<file path="config.mk">
export PLATFORM = ihp-sg13g2
export DESIGN_NAME = sequenciador_animacao
export DESIGN_NICKNAME = d
export VERILOG_FILES = /design/src/rtl/tamagotchi_pkg.sv /design/src/rtl/sequenciador_animacao_barra_status.sv /design/src/rtl/sequenciador_animacao.sv
export SDC_FILE = /design/constraint.sdc
export NUM_CORES = 1
export LEC_CHECK = 0
export ABC_AREA = 1
export BUFFER_PORTS_ARGS = -buffer_cell sg13g2_buf_4
export CAP_MARGIN = 25
export CORE_UTILIZATION = 35
export CTS_CLUSTER_DIAMETER = 100
export CTS_CLUSTER_SIZE = 8
export DETAILED_ROUTE_END_ITERATION = 7
export HOLD_SLACK_MARGIN = 0.06
export SYNTH_ARGS = -nofsm -noshare
export SYNTH_HDL_FRONTEND = slang
export SYNTH_SLANG_ARGS = --single-unit
</file>
<file path="constraint.sdc">
create_clock -name clk -period 2.05 [get_ports clk]
set_input_delay 0.205 -clock clk [delete_from_list [all_inputs] [get_ports clk]]
set_output_delay 0.205 -clock clk [all_outputs]
set_load 0.02 [all_outputs]
</file>
<file path="src/rtl/tamagotchi_pkg.sv">
// Shared constants for the animation sequencer: estado encodings, per-animation
// frame counts, ROM layout, bar segment bytes and the sequencer state type.
package tamagotchi_pkg;

  localparam int unsigned N_ANIM_PKG  = 5;
  localparam int unsigned FRAME_BYTES = 1024;
  localparam int unsigned ROM_AW      = 15;   // 30 frames x 1024 bytes

  typedef enum logic [4:0] {
    IDLE       = 5'b00001,
    DORMINDO   = 5'b00010,
    COMENDO    = 5'b00100,
    DANDO_AULA = 5'b01000,
    MORTO      = 5'b10000
  } estado_e;

  localparam int unsigned FRAMES    [N_ANIM_PKG] = '{6, 4, 4, 8, 8};
  localparam int unsigned ANIM_BASE [N_ANIM_PKG] = '{0, 6144, 10240, 14336, 22528};

  localparam logic [7:0] BAR_FULL = 8'hEE;
  localparam logic [7:0] BAR_HALF = 8'hE0;

  typedef enum logic {
    SEQ_HOLD,
    SEQ_ADVANCE
  } seq_state_e;

  // Frame image contents: each 1 KiB frame gets a distinct, address-derived
  // pattern so animation/frame selection is observable on data_out.
  function automatic logic [7:0] rom_byte(input logic [ROM_AW-1:0] addr);
    return {addr[14:10], 3'b000} ^ addr[7:0] ^ {6'b000000, addr[9:8]};
  endfunction

endpackage

</file>
<file path="src/rtl/sequenciador_animacao_barra_status.sv">
// barra_status: combinational segment byte for one status-bar column.
// level is expected already clamped to 0..100; col 1..5 are the segments.
module barra_status
  import tamagotchi_pkg::*;
(
  input  logic [6:0] level,
  input  logic [2:0] col,
  output logic [7:0] pattern
);

  logic [7:0] full_thr;
  logic [7:0] half_thr;

  // Segment c is full above 110-20c, half above 100-20c, otherwise dark.
  always_comb begin
    full_thr = 8'd0;
    half_thr = 8'd0;
    pattern  = 8'h00;
    if (col >= 3'd1 && col <= 3'd5) begin
      full_thr = 8'd110 - 8'd20 * {5'd0, col};
      half_thr = 8'd100 - 8'd20 * {5'd0, col};
      if ({1'b0, level} > full_thr)
        pattern = BAR_FULL;
      else if ({1'b0, level} > half_thr)
        pattern = BAR_HALF;
    end
  end

endmodule

</file>
<file path="src/rtl/sequenciador_animacao.sv">
// sequenciador_animacao: streams OLED frame bytes for the active animation,
// switching/advancing frames only at frame_start, with runtime status bars
// overlaid. Optional feature macro: BAR_BLINK_EN (low bars blink per advance).
module sequenciador_animacao
  import tamagotchi_pkg::*;
#(
  parameter int unsigned       N_ANIM      = 5,
  parameter int unsigned       MAX_FRAMES  = 8,
  parameter int unsigned       FRAME_TICKS = 8388608,
  parameter logic [N_ANIM-1:0] LOOP_MASK   = 5'b01111,
  parameter int unsigned       N_BARS      = 3,
  parameter int unsigned       BAR_ROW0    = 8,
  localparam int unsigned      FRAME_W     = $clog2(MAX_FRAMES)
) (
  input  logic                  clk,
  input  logic                  rst_n,
  input  logic                  frame_start,
  input  logic                  byte_req,
  input  logic [9:0]            byte_idx,
  input  logic [N_ANIM-1:0]     estado,
  input  logic [7*N_BARS-1:0]   levels,
  output logic [7:0]            data_out,
  output logic                  data_valid,
  output logic [FRAME_W-1:0]    frame_idx,
  output logic                  anim_done
);

  localparam int unsigned ANIM_W = $clog2(N_ANIM);
  localparam int unsigned TICK_W = (FRAME_TICKS > 1) ? $clog2(FRAME_TICKS) : 1;
  localparam logic [TICK_W-1:0] TICK_LAST = TICK_W'(FRAME_TICKS - 1);

  logic [TICK_W-1:0]  tick_cnt;
  logic               tick_wrap;
  logic [ANIM_W-1:0]  req_anim;
  logic               hot_found;
  logic               hot_multi;

  seq_state_e         state, state_nxt;
  logic [ANIM_W-1:0]  anim_q, anim_nxt;
  logic [FRAME_W-1:0] frame_nxt, frame_inc, last_frame;
  logic               done_nxt;

  logic [6:0]         grp;
  logic [2:0]         col;
  logic               bar_hit;
  logic [6:0]         bar_level;
  logic [7:0]         bar_pattern;
  logic               bar_blank;
  logic [ROM_AW-1:0]  rom_addr;
  logic [7:0]         rom_q;
  logic [7:0]         ovl_q;
  logic               ovl_sel;

  assign tick_wrap = (tick_cnt == TICK_LAST);

  // Free-running frame-period counter.
  always_ff @(posedge clk or negedge rst_n) begin
    if (!rst_n)         tick_cnt <= '0;
    else if (tick_wrap) tick_cnt <= '0;
    else                tick_cnt <= tick_cnt + 1'b1;
  end

  // One-hot estado decode; zero or multi-hot falls back to animation 0.
  always_comb begin
    req_anim  = '0;
    hot_found = 1'b0;
    hot_multi = 1'b0;
    for (int unsigned a = 0; a < N_ANIM; a++) begin
      if (estado[a]) begin
        if (hot_found) hot_multi = 1'b1;
        hot_found = 1'b1;
        req_anim  = ANIM_W'(a);
      end
    end
    if (!hot_found || hot_multi) req_anim = '0;
  end

  assign last_frame = FRAME_W'(FRAMES[anim_q] - 1);
  assign frame_inc  = frame_idx + 1'b1;

  // Sequencer state: SEQ_ADVANCE holds a pending advance until a frame_start
  // consumes it; a wrap coinciding with frame_start is consumed immediately.
  always_comb begin
    state_nxt = state;
    anim_nxt  = anim_q;
    frame_nxt = frame_idx;
    done_nxt  = anim_done;
    if (tick_wrap) state_nxt = SEQ_ADVANCE;
    if (frame_start) begin
      state_nxt = SEQ_HOLD;
      if (req_anim != anim_q) begin
        anim_nxt  = req_anim;
        frame_nxt = '0;
        done_nxt  = 1'b0;
      end else if (state == SEQ_ADVANCE || tick_wrap) begin
        if (LOOP_MASK[anim_q]) begin
          frame_nxt = (frame_idx == last_frame) ? '0 : frame_inc;
        end else if (frame_idx != last_frame) begin
          frame_nxt = frame_inc;
          done_nxt  = (frame_inc == last_frame);
        end else begin
          done_nxt  = 1'b1;
        end
      end
    end
  end

  // Sequencer registers.
  always_ff @(posedge clk or negedge rst_n) begin
    if (!rst_n) begin
      state     <= SEQ_HOLD;
      anim_q    <= '0;
      frame_idx <= '0;
      anim_done <= 1'b0;
    end else begin
      state     <= state_nxt;
      anim_q    <= anim_nxt;
      frame_idx <= frame_nxt;
      anim_done <= done_nxt;
    end
  end

  assign grp = byte_idx[9:3];
  assign col = byte_idx[2:0];

  // Bar hit test and level select (clamped to 100) for the requested byte.
  always_comb begin
    bar_hit   = 1'b0;
    bar_level = '0;
    for (int unsigned b = 0; b < N_BARS; b++) begin
      if (32'(grp) >= BAR_ROW0 + 10 * b && 32'(grp) <= BAR_ROW0 + 10 * b + 4 &&
          col >= 3'd1 && col <= 3'd5) begin
        bar_hit   = 1'b1;
        bar_level = levels[7*b +: 7];
      end
    end
    if (bar_level > 7'd100) bar_level = 7'd100;
  end

  barra_status u_barra (
    .level   (bar_level),
    .col     (col),
    .pattern (bar_pattern)
  );

`ifdef BAR_BLINK_EN
  logic blink_off;
  logic adv_take;

  assign adv_take = frame_start && (req_anim == anim_q) &&
                    (state == SEQ_ADVANCE || tick_wrap);

  // Blink phase flips on every consumed advance; starts visible.
  always_ff @(posedge clk or negedge rst_n) begin
    if (!rst_n)        blink_off <= 1'b0;
    else if (adv_take) blink_off <= ~blink_off;
  end

  assign bar_blank = blink_off && (bar_level < 7'd20);
`else
  assign bar_blank = 1'b0;
`endif

  assign rom_addr = ROM_AW'(ANIM_BASE[anim_q] + FRAME_BYTES * 32'(frame_idx) + 32'(byte_idx));

  // ROM read and overlay decision registered together; outputs hold between requests.
  always_ff @(posedge clk or negedge rst_n) begin
    if (!rst_n) begin
      rom_q      <= '0;
      ovl_q      <= '0;
      ovl_sel    <= 1'b0;
      data_valid <= 1'b0;
    end else begin
      data_valid <= byte_req;
      if (byte_req) begin
        rom_q   <= rom_byte(rom_addr);
        ovl_sel <= bar_hit;
        ovl_q   <= bar_blank ? 8'h00 : bar_pattern;
      end
    end
  end

  assign data_out = ovl_sel ? ovl_q : rom_q;

endmodule

</file>
---- Word level (Yosys, flattened, before mapping) ----
Memories as Yosys holds them, arrays and structs flattened.
Index checks and enable logic that the tools add are counted.
cells by class
  multipliers ............................. 1
  magnitude comparators ................... 13
  bitwise gates (word level) .............. 3
  mux-type cells .......................... 46
  reductions and logical operators ........ 19
  equality and inequality tests ........... 6
  add/subtract/negate cells ............... 7
operators by type and width
  operator                                                                count
  8-bit two-way mux                                                       4
  15-bit two-way mux                                                      2
  3-bit two-way mux                                                       10
  7-bit two-way mux                                                       4
  1-bit two-way mux                                                       24
  23-bit by 1-bit adder with 23-bit output (second input constant)        1
  23-bit equality test (second input constant)                            1
  23-bit two-way mux                                                      1
  7-bit by 8-bit greater-than comparator with 1-bit output                2
  7-bit by 8-bit subtractor with 8-bit output (first input constant)      2
  15-bit by 10-bit adder with 15-bit output                               1
  15-bit by 13-bit adder with 15-bit output                               1
  7-bit by 5-bit >= comparator with 1-bit output (second input constant)  2
  1-bit logical AND                                                       10
  8-bit by 2-bit bitwise XOR with 8-bit output                            1
  8-bit bitwise XOR                                                       1
  7-bit by 4-bit >= comparator with 1-bit output (second input constant)  1
  7-bit greater-than comparator (second input constant)                   1
  7-bit by 4-bit <= comparator with 1-bit output (second input constant)  1
  7-bit by 5-bit <= comparator with 1-bit output (second input constant)  1
  7-bit by 6-bit <= comparator with 1-bit output (second input constant)  1
  3-bit equality test                                                     2
  3-bit by 3-bit multiplier with 6-bit output (first input constant)      1
  3-bit != test                                                           2
  15 further kinds                                                        18
word-level totals
  word-level logic and storage cells ...... 107
  memory bits (read-only) ................. 520
  input bits .............................. 40
  memories ................................ 3
  output and inout bits ................... 13
  register bits after elaboration ......... 49
memory list
  memory            depth  width  rd ports  clocked after Yosys merged registers in  write ports  line                          source
  (name not given)  8      32     1         0                                        0            sequenciador_animacao.sv:164  assign rom_addr = ROM_AW'(ANIM_BASE[anim_q] + FRAME_BYTES * 32'(frame_idx) + 32'(byte_idx));
  (name not given)  8      32     1         0                                        0            sequenciador_animacao.sv:78   assign last_frame = FRAME_W'(FRAMES[anim_q] - 1);
  (name not given)  8      1      1         0                                        0            sequenciador_animacao.sv:96   if (LOOP_MASK[anim_q]) begin

---- Longest topological paths before layout ----
Gate-level depths: netlist of run 1.
  depth in word-level cells ............... 14
  depth in mapped cells ................... 22
  mapped depth without buffers ............ 22

---- Hierarchy ----
A second synthesis of run 1 with hierarchy kept.
second synthesis, totals
  cell total of the unflattened synthesis .. 389
  area total of the unflattened synthesis .. 5372.4 µm²
by module, submodules not included
  module                 cells each  sequential area each (µm²)  times used  area each (µm²)
  sequenciador_animacao  325         2400.5                      1           4849.9
  barra_status           64          0.0                         1           522.5

---- Worst setup path after synthesis of run 1 ----
No wires, ideal clock.
  path type ............................... register to register
  from .................................... reg tick_cnt[0]
  to ...................................... reg frame_idx[1]
  path buffers ............................ 0
  cell stages (with the launch flop) ...... 14
  data arrival time ....................... 1.872 ns
  clock period less this slack ............ 1.992 ns
  path slack .............................. 0.058 ns
  library setup time ...................... 0.120 ns
  data required time ...................... 1.930 ns
  cells stage by stage .................... dfrbpq_1 nand2_2 nor3_2 nand4_1 nor3_2 nand4_1 nor3_2 nand3_1 nor3_2 nand3_1 nand2_2 nand3_1 nand2_1 nand2_1
on the way
  cells in the longest elaborated chain, start to end .. 4
ends and longest elaborated chain
  element                        line                          source
  start: declaration             sequenciador_animacao.sv:32   logic [TICK_W-1:0] tick_cnt;
  start signal: assignment       sequenciador_animacao.sv:60   else tick_cnt <= tick_cnt + 1'b1;
  23-bit equality test           sequenciador_animacao.sv:54   assign tick_wrap = (tick_cnt == TICK_LAST);
  1-bit logical OR               sequenciador_animacao.sv:95   end else if (state == SEQ_ADVANCE || tick_wrap) begin
  2-bit nonzero test (no line)   --
  3-bit AND reduction (no line)  --
  end signal: assignment         sequenciador_animacao.sv:118  frame_idx <= frame_nxt;
  end: declaration               sequenciador_animacao.sv:24   output logic [FRAME_W-1:0] frame_idx,
No other way between the ends.
A chain may end at the register's enable or synchronous reset.

---- Final worst setup path of run 1 ----
  from .................................... reg tick_cnt[1]
  to ...................................... reg tick_cnt[15]
on the way
  cells in the longest elaborated chain, start to end .. 2
  elaborated cells on any way between the ends .. 3
  classes of those cells .................. 1 x add/sub; 1 x eq/ne; 1 x mux
ends and longest elaborated chain
  element                                                                                  line                                                      source
  23-bit by 1-bit adder with 23-bit output / 23-bit equality test (equally long branches)  sequenciador_animacao.sv:60, sequenciador_animacao.sv:54
  23-bit two-way mux *                                                                     sequenciador_animacao.sv:59                               else if (tick_wrap) tick_cnt <= '0;
Mark *: on every way between the ends. The rest lies on a longest branch, timed or not.

==> results.yml, run 1 <==
outcome:
  status: "completed"
placement:
  gp_congestion: 0.509
  pre_cts_ws_ns: 0.117
  detailed_place.area_um2: 5670
  io_buffers: 52
  hpwlAfterDp_mm: 7.38
clock_network:
  clockBufferDepth: 2
  cts_buffers: 9
  ctsHtreeMaxLevel: 3
  tritoncts: "done"
  clk_latency_ns: 0.23
  cts_hold_buf: 0
  clock-sinks: 43
  clk_pin_slew_ns: 0.05
  root_buffer: "buf_4"
synth:
  postSynthAreaPerCell_um2: 13.3
  ys_types: 22
  syn_inst: 363
  synth_top_cell_area_share_pct: 43.5
  synth_area_leader_cell: "dfrbpq_1"
  syn-cell-area_um2: 4840
  yosysSeqAreaShare_pct: 43.5
  synth_warnings: 1
  synth_area_leaders: "dfrbpq_1, nand2_1, xnor2_1, inv_1, nor2_1"
  ys_ff_latch: 43
  syn_nets: 403
sta:
  slew_viol_final: 0
  fmax_mhz: 533
  setup-tns-final_ns: 0
  period_minus_slack_ns: 1.88
  drv_fanout: 0
  period_share_pct: 91.6
  hold_viol_final: 0
  fin_worst_skew_ns: 0.00723
  finalSetupViolCount: 0
  setup_ws_ns: 0.172
  slew_headroom_pct: 90.9
  worst_pin_slew_ns: 0.229
worst_setup_path:
  slowest_stage: "dfrbpq_2"
  endpoint_kind: "flip-flop"
  cp_top_family: "simple AND/OR/NAND/NOR gates"
  startpoint_type: "flip-flop"
  required_ns: 2.16
  max_stage_delay_ns: 0.20
  path_buf_inv: 8
  cp.arrival_ns: 1.99
  crit_type: "flip-flop to flip-flop"
  cp_common_cell: "buf_1"
  worstPathMaxFanout: 5
  crit_chain: "nand2_2 -> nor3_2 -> nand4_1 -> nor3_2 -> nand4_1 -> buf_1 -> buf_1 -> buf_1 -> buf_1 -> buf_1 -> buf_1 -> buf_1 -> buf_1 -> o21ai_1 -> nor2b_1"
run:
  maxCapViolations: 0
min_path:
  min-delay-path-class: "input port to flip-flop"
finish:
  nNetsFinal: 494
  drive_gt1_share_pct: 15.5
  diodes: 0
  fin_area_um2: 5960
  syn_to_final_growth_pct: 23.2
die:
  tapCellCount: 0
  die_x_um: 153
  pin_count: 53
  core_area_um2: 13300
  start_util_pct: 36.4
  die_h_um: 153
  die-area_um2: 23300
  rows: 30
power:
  vdd_drop_max_uv: 4680
  total_leakage_power_nw: 483
  power_density_nw_per_um2: 347
global_route:
  grt_use_total_pct: 5.33
  grt_pass1_vias: 2469
  grt_max_degree: 9
  grt_pass1_wl_mm: 14.3
  grt-ovfl-total: 0
  antenna_found_initial: 0
drt:
  wl_metal2_mm: 5.19
  drt-initial-drc-count: 119
  route.final.wire_length_mm: 9.14
  dr_wl_metal4_um: 200
  vias_per_cell: 5.44
  dr_wl_metal3_mm: 3.75
  dr.pass1.iters: 4
  vias: 2484
  drtAntennaViolNets: 0
  wire_per_inst_um: 20.0
  remaining_drc_errors: 0
==> through the flow <==
stage | cells | hold WS, ns | utilization, % | power (mW)
after floorplan | 363 | 0.237 | - | 1.54
after global placement | 426 | 0.268 | 42.7 | 1.72
after detailed placement | 426 | 0.274 | 42.7 | 1.73
after CTS | 440 | 0.0834 | 43.9 | 2.08
after global routing | 457 | 0.0625 | 44.9 | 2.17
final | 457 | 0.0892 | 44.9 | 2.07
==> state kept, by name, indices dropped and copies added (netlist names) <==
| register | cells |
|---|---|
| ovl_q | 2 |
| state | 1 |
| anim_done | 1 |
| tick_cnt | 23 |
| frame_idx | 3 |
| ovl_sel | 1 |
| data_valid | 1 |
| rom_q | 8 |
| anim_q | 3 |
==> routing by layer <==
layer / global-route usage (%) / part of all wire [%] / up-vias
Metal1: - / - / 1372
Metal2: 13.5 / 57 / 1072
Metal3: 8.40 / 41 / 40
Metal4: 0 / 2.2 / 0
Metal5: 0 / 0 / -
==> cell families after synthesis <==
group	synth area share, %
xor+xnor	9.60
flops	43.5
simple gates	30.6
buf+inv	6.86
compound gates	9.41
==> synth_stat cells <==
cell type,count
nand2b_1,5
dfrbpq_1,43
nor3_1,10
nand3b_1,2
xnor2_1,25
and2_1,1
inv_1,54
nor2b_1,14
a21o_1,2
nor2_1,39
xor2_1,7
nor3_2,4
nand4_1,7
o21ai_1,16
buf_1,4
or2_1,1
nand2_1,79
a21oi_1,23
buf_2,1
nand2_2,2
a22oi_1,7
nand3_1,17
==> final cells by class <==
type / count / area (um2)
Fill cell: 838 / 7320
Multi-Input combinational cell: 261 / 2400
Sequential cell: 43 / 2110
Timing Repair Buffer: 85 / 996
Inverter: 54 / 294
Clock buffer: 9 / 131
Clock inverter: 5 / 27.2
==> power breakdown <==
group	switching [mW]	internal (mW)
sequential	0.0481	1.23
clock	0.188	0.169
combinational	0.225	0.211
total	0.460	1.61
==> path summary, 6_finish.rpt <==
kind                       slack [ns]                endpoint  cells after the start             startpoint
setup reg to reg                 0.17  tick_cnt[15]$_DFF_PN0_                     15  tick_cnt[1]$_DFF_PN0_
hold reg to reg                  0.28   tick_cnt[1]$_DFF_PN0_                      1  tick_cnt[1]$_DFF_PN0_
setup / recovery                 0.17  tick_cnt[15]$_DFF_PN0_                     15  tick_cnt[1]$_DFF_PN0_
min in group asynchronous        0.18  tick_cnt[12]$_DFF_PN0_                      1                  rst_n
hold / removal                   0.09    data_valid$_DFF_PN0_                      1               byte_req
max in group asynchronous        1.28  tick_cnt[22]$_DFF_PN0_                      4                  rst_n
==> what timing repair did <==
action,4_1_cts,5_1_grt
setup buffers,0,18
setup endpoints to repair,0,4
resized for setup,0,3
==> worst register-to-register path, stage by stage, from the launching register on <==
cell and delay [ns]:
dfrbpq_2 0.20, nand2_2 0.07, nor3_2 0.16, nand4_1 0.20
nor3_2 0.15, nand4_1 0.19, buf_1 0.11, buf_1 0.07
buf_1 0.07, buf_1 0.06, buf_1 0.06, buf_1 0.06
buf_1 0.06, buf_1 0.09, o21ai_1 0.11, nor2b_1 0.11
==> layout by cell type, fill, tap and decap left out, types with 3 or more instances in the layout <==
cell type,count
xnor2_1,25
xor2_1,7
dfrbpq_2,3
nor3_2,4
dfrbpq_1,40
nor2_1,39
buf_4,61
buf_1,32
a21oi_1,23
nor2b_1,14
nand2b_1,5
nand3_1,17
inv_1,59
nor3_1,10
a22oi_1,7
nand2_1,79
nand4_1,7
o21ai_1,16
(Power assumes the default switching activity.)
==> run 2: changes to the inputs <==
--- a/config.mk
+++ b/config.mk
@@ -8,11 +8,14 @@
 export ABC_AREA = 1
 export BUFFER_PORTS_ARGS = -buffer_cell sg13g2_buf_4
 export CAP_MARGIN = 25
-export CORE_UTILIZATION = 35
+export CELL_PAD_IN_SITES_DETAIL_PLACEMENT = 1
+export CELL_PAD_IN_SITES_GLOBAL_PLACEMENT = 2
+export CORE_UTILIZATION = 31
 export CTS_CLUSTER_DIAMETER = 100
 export CTS_CLUSTER_SIZE = 8
 export DETAILED_ROUTE_END_ITERATION = 7
 export HOLD_SLACK_MARGIN = 0.06
+export PLACE_DENSITY_LB_ADDON = 0.1
 export SYNTH_ARGS = -nofsm -noshare
 export SYNTH_HDL_FRONTEND = slang
 export SYNTH_SLANG_ARGS = --single-unit
==> results.yml, run 2 (same netlist as run 1, synthesis figures left out) <==
worst_setup_path:
  crit_type: "flip-flop to flip-flop"
  required_ns: 2.16
  worstPathMaxFanout: 6
  endpoint_kind: "flip-flop"
  startpoint_type: "flip-flop"
  cp.arrival_ns: 2.00
clock_network:
  clock-sinks: 43
  clk_pin_slew_ns: 0.05
  clk_latency_ns: 0.22
  clockBufferDepth: 2
  cts_buffers: 9
  root_buffer: "buf_4"
  cts_hold_buf: 0
  ctsHtreeMaxLevel: 3
  tritoncts: "done"
sta:
  fin_worst_skew_ns: 0.00411
  fmax_mhz: 529
  drv_fanout: 0
  hold_viol_final: 0
  worst_pin_slew_ns: 0.207
  period_share_pct: 92.3
  period_minus_slack_ns: 1.89
  slew_headroom_pct: 91.7
  timing.hold.ws_ns: 0.0925
  setup_ws_ns: 0.158
  finalSetupViolCount: 0
  slew_viol_final: 0
  setup-tns-final_ns: 0
min_path:
  min-delay-path-class: "input port to flip-flop"
finish:
  layout_commonest_cell: "nand2_1"
  nNetsFinal: 496
  final_util_pct: 39.7
  top_register: "tick_cnt"
  drive_gt1_share_pct: 15.3
  syn_to_final_growth_pct: 23.4
  stdcell_count: 459
  largest_reg_flops: 23
  fin_area_um2: 5970
  mostFrequentLayoutCells: "nand2_1, buf_4, inv_1"
  reg_top3: "tick_cnt (23), rom_q (8)"
  diodes: 0
drt:
  drtAntennaViolNets: 0
  remaining_drc_errors: 0
  route.final.wire_length_mm: 9.76
  wire_per_inst_um: 21.3
  drt-initial-drc-count: 133
  vias: 2469
  vias_per_cell: 5.38
  dr.pass1.iters: 4
power:
  p_sw_mw: 0.471
  power_switching_share_pct: 22.6
  total_leakage_power_nw: 553
  vdd_drop_max_uv: 8780
  power_density_nw_per_um2: 349
  intPower_mw: 1.61
  clock_power_share_pct: 17.2
  p_seq_share_pct: 61.1
  p_comb_share_pct: 21.7
  power.total_mw: 2.08
global_route:
  grt_pass1_vias: 2715
  grt_max_degree: 9
  antenna_found_initial: 0
  grt-ovfl-total: 0
  grt_use_total_pct: 5.37
  grt_pass1_wl_mm: 16.1
placement:
  io_buffers: 52
  pre_cts_ws_ns: 0.129
  hpwlAfterDp_mm: 8.09
  detailed_place.area_um2: 5700
  gp_congestion: 0.503
  place_inst: 429
die:
  die-area_um2: 25600
  die_x_um: 160
  start_util_pct: 32.2
  rows: 32
  tapCellCount: 0
  core_area_um2: 15000
  pin_count: 53
  die_h_um: 160
outcome:
  status: "completed"
run:
  maxCapViolations: 0
==> run 2: cell types whose count changed in the layout (fill, tap and decap cells not counted) <==
cell / delta
buf_1: +2
dfrbpq_2: -1
dfrbpq_1: +1
==> run 2: final timing paths <==
kind                       cells after the start  slack [ns]                        to             startpoint
setup / recovery                              13        0.16  frame_idx[1]$_DFFE_PN0P_  tick_cnt[1]$_DFF_PN0_
hold / removal                                 1        0.09      data_valid$_DFF_PN0_               byte_req
setup reg to reg                              13        0.16  frame_idx[1]$_DFFE_PN0P_  tick_cnt[1]$_DFF_PN0_
hold reg to reg                                1        0.28     tick_cnt[7]$_DFF_PN0_  tick_cnt[7]$_DFF_PN0_
max in group asynchronous                      3        1.36    tick_cnt[11]$_DFF_PN0_                  rst_n
min in group asynchronous                      1        0.19    tick_cnt[20]$_DFF_PN0_                  rst_n
==> run 2: power by group through the flow <==
stage               clock (mW)  sequential [mW]  combinational [mW]
floorplan                    0             1.29               0.249
global placement             0             1.29               0.452
detailed placement           0             1.29               0.451
CTS                      0.375             1.27               0.456
global route             0.408             1.28               0.512
finish                   0.358             1.27               0.452
==> run 2: what timing repair did <==
| action | in CTS | in global routing |
|---|---|---|
| setup buffers | 0 | 16 |
| resized for setup | 0 | 2 |
| setup endpoints to repair | 0 | 4 |
==> run 2: routing by layer <==
layer   routed length (um)  global-route usage, %  part of all wire (%)  up-vias
Metal5                   0                      0                     0        -
Metal4                  54                      0                  0.55        0
Metal3                4580                   8.92                    47       15
Metal2                5130                   13.0                    52     1076
Metal1                   -                      -                     -     1378
==> run 2: final cells by class <==
cell class | count | area [um2]
Clock buffer | 9 | 131
Clock inverter | 5 | 27.2
Fill cell | 1117 | 9060
Inverter | 54 | 294
Multi-Input combinational cell | 261 | 2400
Sequential cell | 43 | 2110
Timing Repair Buffer | 87 | 1010
==> run 2: critical path: stages, from the launching register on <==
cell      delay (ns)
dfrbpq_2        0.19
nand2_2         0.07
nor3_2          0.13
nand4_1         0.18
nor3_2          0.16
nand4_1         0.19
nor3_2          0.12
nand3_1         0.14
nor3_2          0.10
nand3_1         0.17
nand2_2         0.09
nand3_1         0.13
nand2_1         0.06
nand2_1         0.05
